<file path="config.mk">
export PLATFORM = ihp-sg13g2
export DESIGN_NAME = ecg_sample_buffer
export DESIGN_NICKNAME = d
export VERILOG_FILES = /design/src/rtl/ecg_sample_buffer.sv
export SDC_FILE = /design/constraint.sdc
export NUM_CORES = 1
export LEC_CHECK = 0
export BUFFER_PORTS_ARGS = -buffer_cell sg13g2_buf_2
export CORE_UTILIZATION = 55
export DETAILED_ROUTE_END_ITERATION = 16
export PLACE_DENSITY = 0.78
export SYNTH_ARGS = -nofsm -noshare
export SYNTH_HDL_FRONTEND = slang
export SYNTH_SLANG_ARGS = --single-unit
</file>
<file path="constraint.sdc">
create_clock -name clk -period 1.9 [get_ports clk]
set_input_delay 0.095 -clock clk [delete_from_list [all_inputs] [get_ports clk]]
set_output_delay 0.095 -clock clk [all_outputs]
set_load 0.02 [all_outputs]
</file>
<file path="src/rtl/ecg_sample_buffer.sv">
// ECG sample buffer: collects a block of samples, reports the block average,
// then streams the stored samples out over a valid/ready handshake.
module ecg_sample_buffer #(
    parameter int  DATA_W     = 12,
    parameter int  DEPTH      = 16,
    localparam int LOG2_DEPTH = $clog2(DEPTH)
) (
    input  logic                  clk,
    input  logic                  rst,
    input  logic [1:0]            state,
    input  logic [DATA_W-1:0]     sample_in,
    input  logic                  sample_valid,
    output logic [DATA_W-1:0]     out_data,
    output logic                  out_valid,
    input  logic                  out_ready,
    output logic [DATA_W-1:0]     avg_out,
    output logic                  avg_valid,
    output logic                  done,
    output logic                  overflow,
    output logic [LOG2_DEPTH:0]   count
);

    localparam logic [1:0] ST_IDLE    = 2'b00;
    localparam logic [1:0] ST_ACQUIRE = 2'b01;
    localparam logic [1:0] ST_PROCESS = 2'b10;
    localparam logic [1:0] ST_OUTPUT  = 2'b11;

    localparam int              ACC_W  = DATA_W + LOG2_DEPTH;
    localparam logic [LOG2_DEPTH:0] L_FULL = (LOG2_DEPTH+1)'(DEPTH);

    logic [DATA_W-1:0]     r_mem [DEPTH];
    logic [1:0]            r_prev_state;
    logic [ACC_W-1:0]      r_acc;
    logic [LOG2_DEPTH-1:0] r_rd;

    logic                  w_entry;
    logic                  w_full;
    logic                  w_wr;
    logic                  w_last;
    logic [LOG2_DEPTH-1:0] w_rd_nxt;

    assign w_entry  = (state != r_prev_state);
    assign w_full   = (count == L_FULL);
    assign w_wr     = (state == ST_ACQUIRE) && sample_valid && !w_full;
    assign w_rd_nxt = r_rd + 1'b1;
    assign w_last   = ({1'b0, r_rd} == (count - 1'b1));

    // Storage is not reset; only the write path touches it.
    always_ff @(posedge clk) begin
        if (!rst && w_wr)
            r_mem[count[LOG2_DEPTH-1:0]] <= sample_in;
    end

    always_ff @(posedge clk or posedge rst) begin
        if (rst) begin
            r_prev_state <= ST_IDLE;
            r_acc        <= '0;
            r_rd         <= '0;
            count        <= '0;
            overflow     <= 1'b0;
            avg_out      <= '0;
            avg_valid    <= 1'b0;
            out_data     <= '0;
            out_valid    <= 1'b0;
            done         <= 1'b0;
        end else begin
            r_prev_state <= state;
            avg_valid    <= 1'b0;
            done         <= 1'b0;
            case (state)
                ST_IDLE: begin
                    count     <= '0;
                    r_acc     <= '0;
                    r_rd      <= '0;
                    overflow  <= 1'b0;
                    out_valid <= 1'b0;
                end
                ST_ACQUIRE: begin
                    out_valid <= 1'b0;
                    if (sample_valid) begin
                        if (!w_full) begin
                            count <= count + 1'b1;
                            r_acc <= r_acc + {{LOG2_DEPTH{1'b0}}, sample_in};
                        end else begin
                            overflow <= 1'b1;
                        end
                    end
                end
                ST_PROCESS: begin
                    out_valid <= 1'b0;
                    // Divide by full depth: a short block averages in zeros.
                    if (w_entry) begin
                        avg_out   <= DATA_W'(r_acc >> LOG2_DEPTH);
                        avg_valid <= 1'b1;
                    end
                end
                default: begin
                    if (w_entry) begin
                        r_rd <= '0;
                        if (count != '0) begin
                            out_valid <= 1'b1;
                            out_data  <= r_mem[0];
                        end else begin
                            done <= 1'b1;
                        end
                    end else if (out_valid && out_ready) begin
                        if (w_last) begin
                            out_valid <= 1'b0;
                            done      <= 1'b1;
                        end else begin
                            r_rd     <= w_rd_nxt;
                            out_data <= r_mem[w_rd_nxt];
                        end
                    end
                end
            endcase
        end
    end

endmodule

</file>
==> metrics.csv, run 1 <==
stage,metric,value,unit
sta,Worst Skew,0.00905,ns
critical_path,Worst EP arrival,1.93,ns
sta,max-fanout violation count,0,
worst_hold_path,worst hold path class,input pin to flip-flop,
floorplanning,well tap count,0,
clock_tree,htree depth,3,
clock_tree,CTS Sinks,247,
yosys,dominant cells by area after synthesis,"dfrbpq_1 55%, mux2_1 16%, mux4_1 9.3%",
critical_path,reg2reg end,r_mem[6][9],
floorplanning,core area,39200,um2
run,maxcap violations,0,
critical_path,CP endpoint kind,flip-flop,
power,power per standard cell area,519,nW/um2
yosys,Yosys reg bits,247,
clock_tree,"Clk Latency, worst-skew pair",0.30,ns
sta,Sum Neg Setup Slack,0,ns
yosys,syn_area_per_cell,23.1,um2
drt,Metal3 routed WL,17900,um
sta,"Setup violations, final",0,
critical_path,Crit Path Max Fanout,7,
floorplanning,Ports,51,
critical_path,CP startpoint kind,flip-flop,
power,Clk pwr share,32.0,%
power,switching share of power,16.9,%
floorplanning,Die Y,235,um
power,Switch Pwr,2260,uW
critical_path,Crit path depth,9,
sta,Max Slew Vio Count,0,
clock_tree,maximum root-to-sink buffer count,3,
floorplanning,site row count,52,
critical_path,FF-to-FF path depth,9,
floorplanning,Initial Util,56.2,%
power,Max IR drop VDD,8.34,mV
final_layout,Final Core Density,65.4,%
global_route,first-pass GRT wire length,61600,um
drt,drt drc,0,
global_route,initial antenna violation count,0,
global_route,grt total ovfl,0,
global_route,GRT Total Usage,9.73,%
critical_path,Worst Path Buf+Inv,2,
place,placed instance count,1226,
yosys,Synth cell types,37,
final_layout,Fillers,1776,
place,GP Congestion,0.466,
clock_tree,CTS Root Cell,buf_8,
sta,RSZ-0062 raised after global routing,false,
global_route,vias in the first global route,8327,
floorplanning,die width,235,um
power,combinational fraction of design power,8.6,%
yosys,post-synthesis instance total,956,
critical_path,worst reg2reg setup slack,0.15,ns
power,Pleak,1.02,uW
critical_path,kind of critical path,flip-flop to flip-flop,
clock_tree,CTS tree,done,
drt,Pre-antenna DRT Iters,5,
place,IO Port Bufs,50,
critical_path,critical path startpoint,count[0],
yosys,most instantiated library cell after synthesis,dfrbpq_1,
run_status,run status,completed,
yosys,share of the synthesized area in the top cell type,54.9,%
yosys,mapped cell area,22000,um2
drt,wl on Metal2,21700,um
drt,Routed Antenna Nets,0,
sta,fin crit share,92.4,%
yosys,synth cell count leaders,"247 x dfrbpq_1, 195 x mux2_1, 80 x o21ai_1",
final_layout,fin cells,1271,
critical_path,CP max stage cell,dfrbpq_1,
yosys,register area share after synthesis,54.9,%
yosys,Synth area leader,dfrbpq_1,
critical_path,CP peak stage delay,0.24,ns
drt,Iter 0 DRT Violations,416,
critical_path,reg-to-reg startpoint,count[0],
global_route,largest net degree at the start of global routing,9,
final_layout,share of cells above drive strength 1,10.4,%
drt,Vias,8015,
critical_path,Crit path required time,2.07,ns
yosys,Synth Warn #,1,
drt,Vias per Instance,6.31,
drt,final WL,40600,um
sta,worst-margin pin slew,0.426,ns
floorplanning,die area,55300,um2
drt,DR top layer,Metal5,
yosys,ys flop type,dfrbpq_1,
sta,"Hold Vio Cnt, Final",0,
power,Int Power,11100,uW
critical_path,CP Capture Point,r_mem[6][9],
clock_tree,CTS Buf Count,40,
final_layout,diode count,0,
sta,Tmin final,1.75,ns
final_layout,Nets,1289,
sta,f_max,0.570,GHz
critical_path,Crit path max-delay family,simple AND/OR/NAND/NOR gates,
sta,Slew headroom,83.0,%
critical_path,worst-path cell chain,nor4_2 > and2_1 > nand2b_2 > nor2_1 > nand3b_1 > buf_4 > nor2_2 > buf_1 > mux2_1,
place,post-detail-place hpwl,30100,um
final_layout,Area Growth Syn to Fin,16.5,%
drt,Metal4 wire len,961,um
power,sequential share of power,59.4,%
drt,routed length per instance,32.0,um
clock_tree,Worst-path clk slew,0.02,ns
state kept, by name, summed over array words and instances, names as in the netlist, 2 cells and up:
register      flops
r_rd              4
r_prev_state      2
r_acc            16
out_data         12
avg_out          12
r_mem           192
count             5
final cells by class:
class	count	area, um2	area share (%)
inverter	25	138	0.537
multi-input combinational	590	8900	34.7
sequential	247	12100	47.1
timing repair buffer	175	1480	5.77
tie	192	1390	5.43
clock inverter	1	5.44	0.0212
clock buffer	41	1660	6.48
power by group through the flow:
stage	Combinational [uW]	Clock, uW	Sequential [uW]
after floorplan	750	0	7980
after global placement	1100	0	7960
after detailed placement	1130	0	7970
after CTS	1140	4290	7920
after global routing	1240	4480	7950
final	1140	4260	7910
cells in the final DEF (no fill, tap or decap), types with 9 or more instances in the layout:
cell type  instances
dfrbpq_1         247
mux2_1           195
tiehi            192
buf_1             98
o21ai_1           80
buf_2             69
nand2_1           60
mux4_1            54
nor2_1            33
buf_16            32
inv_1             25
nand3_1           20
xnor2_1           17
a21oi_1           14
nor3_1            12
buf_8             12
nand2b_1          11
a21o_1            10
a22oi_1            9
repair_timing:
item,4_1_cts,5_1_grt
endpoints found under the setup margin,0,66
gates resized for setup,0,1
hold buffers,1,0
setup buffers,0,2
hold endpoints to repair,1,0
how the worst min path moves through the flow:
| stage | slack [ns] | cells after the start | startpoint | endpoint |
|---|---|---|---|---|
| after floorplan | 0.13 | 0 | state[0] | r_prev_state[0] |
| after global placement | 0.25 | 1 | state[1] | r_prev_state[1] |
| after detailed placement | 0.25 | 1 | state[1] | r_prev_state[1] |
| after CTS | 0.04 | 2 | sample_in[4] | r_mem[7][4] |
| after global routing | 0.04 | 2 | sample_in[4] | r_mem[7][4] |
| final | 0.06 | 2 | sample_in[4] | r_mem[7][4] |
cells by family after synthesis:
| family | count (synthesis) | share of synthesized area, % |
|---|---|---|
| xor+xnor | 23 | 1.51 |
| other cells | 1 | 0.0329 |
| buf+inv | 118 | 4.68 |
| mux | 249 | 25.4 |
| simple gates | 197 | 8.07 |
| compound gates | 121 | 5.42 |
| flops | 247 | 54.9 |
per-layer routing:
metal | global-route usage, % | up-vias
Metal4 | 0.0551 | 5
Metal1 | - | 4108
Metal2 | 24.3 | 3732
Metal5 | 0 | -
Metal3 | 15.5 | 170
per-stage QoR:
| stage | power (uW) | cell area (um2) | hold WS [ns] | setup WS [ns] |
|---|---|---|---|---|
| 3_5_place_dp | 9100 | 24000 | 0.252 | 0.0280 |
| 2_1_floorplan | 8730 | 23400 | 0.127 | 0.322 |
| 5_1_grt | 13700 | 25700 | 0.0436 | 0.00682 |
| 4_1_cts | 13300 | 25700 | 0.0399 | 0.0193 |
| 6_report | 13300 | 25700 | 0.0566 | 0.145 |
| 3_3_place_gp | 9060 | 24000 | 0.253 | 0.155 |
worst register-to-register path, stage by stage (launching register included):
cell and delay (ns):
dfrbpq_1 0.24, nor4_2 0.08, and2_1 0.12, nand2b_2 0.15, nor2_1 0.24, nand3b_1 0.15, buf_4 0.12, nor2_2 0.08
buf_1 0.23, mux2_1 0.22
Power figures use the tool's default switching activity.
==> run 2, diff against run 1 <==
CORE_MARGIN = 30   (was default)
PLACE_DENSITY = 0.75   (was 0.78)
clock period = 1.7 ns   (was 1.9 ns; I/O delays follow)
==> run 2 against run 1 <==
Against the previous run: via count down 0.57%; cell area up 1.0%; first-iteration DRC count up 12%; hold slack worse by 0.021 ns; utilization up 0.68 points; critical endpoint is now r_acc[6]; largest cell class unchanged.
==> metrics.csv, run 2 (synthesis gave the netlist of run 1 again) <==
stage,metric,value,unit,change
global_route,initial antenna violation count,0,,unchanged
final_layout,Area Growth Syn to Fin,17.7,%,
floorplanning,well tap count,0,,unchanged
power,Int Power,12400,uW,+12%
critical_path,Worst EP arrival,1.76,ns,-0.17 ns
sta,f_max,0.630,GHz,+11%
floorplanning,core area,39200,um2,unchanged
final_layout,Nets,1313,,+1.9%
final_layout,fin area,26000,um2,+1.0%
clock_tree,maximum root-to-sink buffer count,3,,unchanged
power,Max IR drop VDD,8.89,mV,+6.6%
power,Pleak,1.01,uW,-0.37%
critical_path,CP endpoint kind,flip-flop,,
critical_path,Crit Path Max Fanout,6,,-1
global_route,largest net degree at the start of global routing,9,,unchanged
critical_path,reg2reg end,r_acc[6],,
worst_hold_path,worst hold path class,input pin to flip-flop,,
power,power per standard cell area,575,nW/um2,+11%
floorplanning,die area,67700,um2,+22%
sta,RSZ-0062 raised after global routing,true,,
clock_tree,CTS Buf Count,40,,unchanged
final_layout,"commonest non-fill, non-tap cell in the layout",dfrbpq_1,,
power,Clk pwr share,32.1,%,about the same
drt,Iter 0 DRT Violations,465,,+12%
critical_path,Crit path required time,1.87,ns,-0.20 ns
drt,Routed Antenna Nets,0,,unchanged
sta,Tmin final,1.59,ns,-0.169 ns
floorplanning,Initial Util,56.2,%,unchanged
drt,final WL,40600,um,about the same
critical_path,kind of critical path,flip-flop to flip-flop,,
final_layout,Fillers,1728,,-2.7%
floorplanning,Die Y,260,um,+11%
sta,hold_ws,0.0359,ns,-0.0207 ns
worst_hold_path,worst hold endpoint,r_mem[2][0],,
power,switching share of power,17.1,%,+0.15 points
final_layout,max reg flops,192,,unchanged
floorplanning,site row count,52,,unchanged
clock_tree,CTS Root Cell,buf_8,,
run_status,run status,completed,,
sta,Worst Skew,0.00763,ns,-0.00142 ns
final_layout,diode count,0,,unchanged
final_layout,Reg area,12100,um2,about the same
critical_path,reg-to-reg startpoint,r_acc[1],,
clock_tree,htree depth,3,,unchanged
worst_hold_path,Hold Crit Start,sample_in[0],,
clock_tree,Worst-path clk slew,0.02,ns,about the same
worst_hold_path,Hold Path Depth,2,,unchanged
sta,"Hold Vio Cnt, Final",0,,unchanged
clock_tree,CTS tree,done,,
drt,Pre-antenna DRT Iters,5,,unchanged
sta,"Setup violations, final",0,,unchanged
final_layout,Final Core Density,66.1,%,+0.68 points
final_layout,footprint of the multi-input gates,8910,um2,about the same
drt,Vias per Instance,6.15,,-2.4%
critical_path,worst reg2reg setup slack,0.11,ns,-0.03 ns
global_route,GRT Total Usage,7.83,%,-1.9 points
critical_path,CP startpoint kind,flip-flop,,
global_route,grt total ovfl,0,,unchanged
final_layout,share of cells above drive strength 1,11.5,%,+1.1 points
sta,fin crit share,93.3,%,+0.95 points
place,IO Port Bufs,50,,unchanged
place,Post-DP Area,24100,um2,+0.69%
global_route,first-pass GRT wire length,62000,um,+0.62%
sta,max-fanout violation count,0,,unchanged
sta,worst-margin pin slew,0.432,ns,+0.00623 ns
run,maxcap violations,0,,unchanged
power,sequential share of power,59.2,%,-0.2 points
place,post-detail-place hpwl,30400,um,+0.80%
place,GP Congestion,0.486,,+4.1%
floorplanning,die width,260,um,+11%
drt,routed length per instance,31.3,um,-1.9%
clock_tree,"Clk Latency, worst-skew pair",0.29,ns,about the same
sta,Max Slew Vio Count,0,,unchanged
sta,Slew headroom,82.8,%,-0.25 points
final_layout,fin cells,1295,,+1.9%
clock_tree,CTS Sinks,247,,unchanged
drt,drt drc,0,,unchanged
power,Switch Pwr,2550,uW,+13%
critical_path,FF-to-FF path depth,10,,+1
global_route,vias in the first global route,8524,,+2.4%
place,placed instance count,1243,,+1.4%
floorplanning,Ports,51,,unchanged
drt,Vias,7969,,-0.57%
final_layout,most frequent cells in the layout,"245 x dfrbpq_1, 195 x mux2_1, 192 x tiehi, 109 x buf_1, 80 x o21ai_1",,
power,combinational fraction of design power,8.7,%,about the same
[run 2: final cells by class]
type / count / share of cell area, %
Inverter: 25 / 0.538
Sequential cell: 247 / 46.6
Clock inverter: 1 / 0.0210
Tie cell: 192 / 5.37
Clock buffer: 41 / 6.41
Multi-Input combinational cell: 590 / 34.3
Timing Repair Buffer: 199 / 6.69
[run 2: worst max path at each step]
stage / slack (ns) / end / depth (start not counted) / start
after global placement: 0.02 / r_mem[2][9] / 9 / count[3]
after detailed placement: -0.03 / r_mem[2][9] / 9 / count[2]
after CTS: 0.01 / r_mem[1][5] / 9 / state[1]
final: 0.11 / r_acc[6] / 10 / r_acc[1]
after floorplan: 0.12 / out_data[0] / 10 / count[0]
after global routing: -0.02 / r_acc[6] / 10 / r_acc[1]
[run 2: routing by layer]
metal / part of all wire, % / up-vias / wire (um) / GRT usage, %
Metal4: 1.8 / 2 / 724 / 0.0126
Metal3: 45 / 142 / 18100 / 12.8
Metal5: 0.0049 / - / 2 / 0
Metal1: - / 4151 / - / -
Metal2: 54 / 3674 / 21800 / 19.1
[run 2: stage by stage]
stage / power [uW] / setup TNS [ns] / worst slack (ns)
final: 14900 / 0 / 0.114
after global routing: 15300 / -0.0432 / -0.0195
after CTS: 15000 / 0 / 0.0104
after detailed placement: 10200 / -0.225 / -0.0267
after global placement: 10200 / 0 / 0.0244
after floorplan: 9760 / 0 / 0.122
[run 2: power groups by stage]
stage / clock, uW / sequential (uW) / combinational, uW
global placement: 0 / 8890 / 1270
CTS: 4810 / 8840 / 1300
finish: 4790 / 8840 / 1290
global route: 5020 / 8880 / 1430
detailed placement: 0 / 8900 / 1290
floorplan: 0 / 8920 / 838
[run 2: critical path, stage by stage (launching register included)]
cell and delay (ns):
dfrbpq_1 0.21, a22oi_1 0.13, or2_1 0.15, a221oi_1 0.14, buf_2 0.14, buf_1 0.10, a21oi_1 0.08, nor2_1 0.15
xnor2_1 0.14, and3_1 0.15, a21o_1 0.07
[run 2: what timing repair did]
action / CTS / global route
hold endpoints to repair: 2 / 0
cloned: 0 / 0
setup buffers: 0 / 8
pin swaps: 0 / 3
gates resized for setup: 1 / 8
endpoints found under the setup margin: 20 / 75
hold buffers: 2 / 0
==> run 3, diff against run 2 <==
PLACE_DENSITY = 0.83   (was 0.75)
==> run 3 against run 2 <==
Against the previous run: clock power barely moved; non-clock buffer count fell by 2; clock skew rose by 0.0021 ns; die area did not move; sequential power barely moved; critical path type unchanged.
==> metrics.csv, run 3 (synthesis gave the netlist of run 1 again) <==
stage,metric,value,unit,change
sta,Tmin final,1.64,ns,+0.0538 ns
sta,worst-margin pin slew,0.364,ns,-0.0680 ns
global_route,GRT Total Usage,7.92,%,+0.086 points
run,maxcap violations,0,,unchanged
final_layout,diode count,0,,unchanged
place,GP Congestion,0.500,,+3.0%
clock_tree,htree depth,3,,unchanged
critical_path,CP max stage cell,dfrbpq_1,,
global_route,first-pass GRT wire length,63000,um,+1.6%
floorplanning,die width,260,um,unchanged
critical_path,worst reg2reg setup slack,0.06,ns,-0.05 ns
critical_path,CP startpoint kind,flip-flop,,
critical_path,Crit Path Max Fanout,7,,+1
sta,f_max,0.610,GHz,-3.3%
sta,max-fanout violation count,0,,unchanged
clock_tree,CTS Root Cell,buf_8,,
sta,Worst Skew,0.00969,ns,+0.00207 ns
global_route,GRT Metal4 Usage,0.182,%,+0.17 points
critical_path,CP Capture Point,r_mem[3][7],,
final_layout,fin area,26000,um2,about the same
place,Setup Slack @ Placement,-0.00979,ns,+0.0169 ns
critical_path,Crit path depth,9,,-1
critical_path,reg-to-reg startpoint,count[0],,
critical_path,Crit path required time,1.87,ns,about the same
final_layout,fin cells,1293,,-0.15%
clock_tree,CTS tree,done,,
critical_path,kind of critical path,flip-flop to flip-flop,,
critical_path,FF-to-FF path depth,9,,-1
global_route,initial antenna violation count,0,,unchanged
sta,setup ws final,0.0600,ns,-0.0538 ns
final_layout,max reg flops,192,,unchanged
sta,Slew headroom,85.5,%,+2.7 points
drt,Iter 0 DRT Violations,571,,+23%
floorplanning,site row count,52,,unchanged
power,Max IR drop VDD,7.93,mV,-11%
final_layout,"commonest non-fill, non-tap cell in the layout",dfrbpq_1,,
critical_path,worst-path cell chain,nor4_2 > and2_1 > nand2b_2 > nor2_2 > nand3_1 > buf_1 > nor2b_2 > buf_1 > mux2_1,,
drt,drt drc,0,,unchanged
floorplanning,well tap count,0,,unchanged
clock_tree,"Clk Latency, worst-skew pair",0.29,ns,about the same
floorplanning,Ports,51,,unchanged
floorplanning,Die Y,260,um,unchanged
clock_tree,maximum root-to-sink buffer count,3,,unchanged
sta,Sum Neg Setup Slack,0,ns,unchanged
final_layout,share of cells above drive strength 1,12.1,%,+0.64 points
sta,"Setup violations, final",0,,unchanged
floorplanning,core area,39200,um2,unchanged
clock_tree,Worst-path clk slew,0.03,ns,about the same
critical_path,CP endpoint kind,flip-flop,,
final_layout,most frequent cells in the layout,"245 x dfrbpq_1, 195 x mux2_1, 192 x tiehi, 101 x buf_1",,
drt,final WL,41400,um,+2.1%
global_route,vias in the first global route,8502,,-0.26%
clock_tree,# hold bufs at CTS,0,,-2
floorplanning,Initial Util,56.2,%,unchanged
final_layout,Final Core Density,66.1,%,about the same
power,power per standard cell area,576,nW/um2,+0.23%
final_layout,Area Growth Syn to Fin,17.8,%,about the same
place,placed instance count,1236,,-0.56%
global_route,GR Metal2 Demand/Resource,19.8,%,+0.63 points
run_status,run status,completed,,
drt,Pre-antenna DRT Iters,5,,unchanged
critical_path,"most used cell, CP",buf_1,,
drt,Routed Antenna Nets,0,,unchanged
place,post-detail-place hpwl,30900,um,+1.9%
critical_path,CP peak stage delay,0.25,ns,+0.04 ns
place,IO Port Bufs,50,,unchanged
drt,Vias,8182,,+2.7%
sta,"Hold Vio Cnt, Final",0,,unchanged
worst_hold_path,worst hold path class,input pin to asynchronous set/reset pin,,
sta,Max Slew Vio Count,0,,unchanged
clock_tree,CTS Sinks,247,,unchanged
drt,Vias per Instance,6.33,,+2.8%
floorplanning,die area,67700,um2,unchanged
drt,routed length per instance,32.1,um,+2.3%
final_layout,Nets,1311,,-0.15%
power,Pleak,1.02,uW,+0.53%
critical_path,Crit path max-delay family,simple AND/OR/NAND/NOR gates,,
sta,fin crit share,96.5,%,+3.2 points
critical_path,critical path startpoint,count[0],,
global_route,grt total ovfl,0,,unchanged
clock_tree,CTS Buf Count,40,,unchanged
critical_path,Worst EP arrival,1.81,ns,+0.05 ns
critical_path,reg2reg end,r_mem[3][7],,
global_route,largest net degree at the start of global routing,9,,unchanged
final_layout,Fillers,1698,,-1.7%
critical_path,Worst Path Buf+Inv,2,,unchanged
global_route,gr busiest metal,Metal2,,
place,Post-DP Area,24100,um2,-0.14%
global_route,Metal3 usage,12.4,%,-0.40 points
run 3: cell types whose count changed in the layout (fill, tap and decap cells not counted), sizes merged:
| cell | change |
|---|---|
| dlygate4sd3 | -2 |
run 3: cell type report:
cell class	instances	area [um2]	share of cell area [%]
Inverter	25	138	0.531
Multi-Input combinational cell	590	8910	34.3
Timing Repair Buffer	197	1740	6.69
Sequential cell	247	12100	46.6
Clock buffer	41	1660	6.41
Clock inverter	1	5.44	0.0210
Tie cell	192	1390	5.37
run 3: worst min-delay path by stage:
| stage | to | from | slack, ns | cells past startpoint |
|---|---|---|---|---|
| floorplan | r_prev_state[0] | state[0] | 0.12 | 0 |
| global placement | r_mem[9][2] | r_mem[9][2] | 0.27 | 2 |
| detailed placement | r_mem[12][7] | r_mem[12][7] | 0.28 | 2 |
| CTS | count[1] | state[1] | 0.02 | 3 |
| global route | count[2] | rst | 0.03 | 2 |
| finish | count[2] | rst | 0.05 | 2 |
run 3: per-stage QoR:
step,hold slack (ns),total power [uW]
after global routing,0.0295,15400
after CTS,0.0175,15000
after floorplan,0.117,9760
final,0.0540,15000
after detailed placement,0.275,10200
after global placement,0.272,10200
run 3: repair_timing:
action                                  4_1_cts  5_1_grt
pin swaps                                     1       13
setup buffers                                 2       13
gates resized for setup                       0       16
hold endpoints to repair                      0        0
endpoints found under the setup margin        9      119
run 3: where the power goes:
group          switching, uW  internal (uW)
clock                   1670           3120
combinational            670            647
sequential               244           8610
run 3: worst register-to-register path: cells and delay by family, from the launching register on:
kind          cells  stage delay, ns
simple gates      6            0.69
mux               1            0.21
flops             1            0.25
buf+inv           2            0.37
run 3: per-layer routing:
layer	vias to the layer above	wire [um]
Metal4	5	1550
Metal3	236	18000
Metal1	4161	-
Metal2	3780	21800
Metal5	-	130
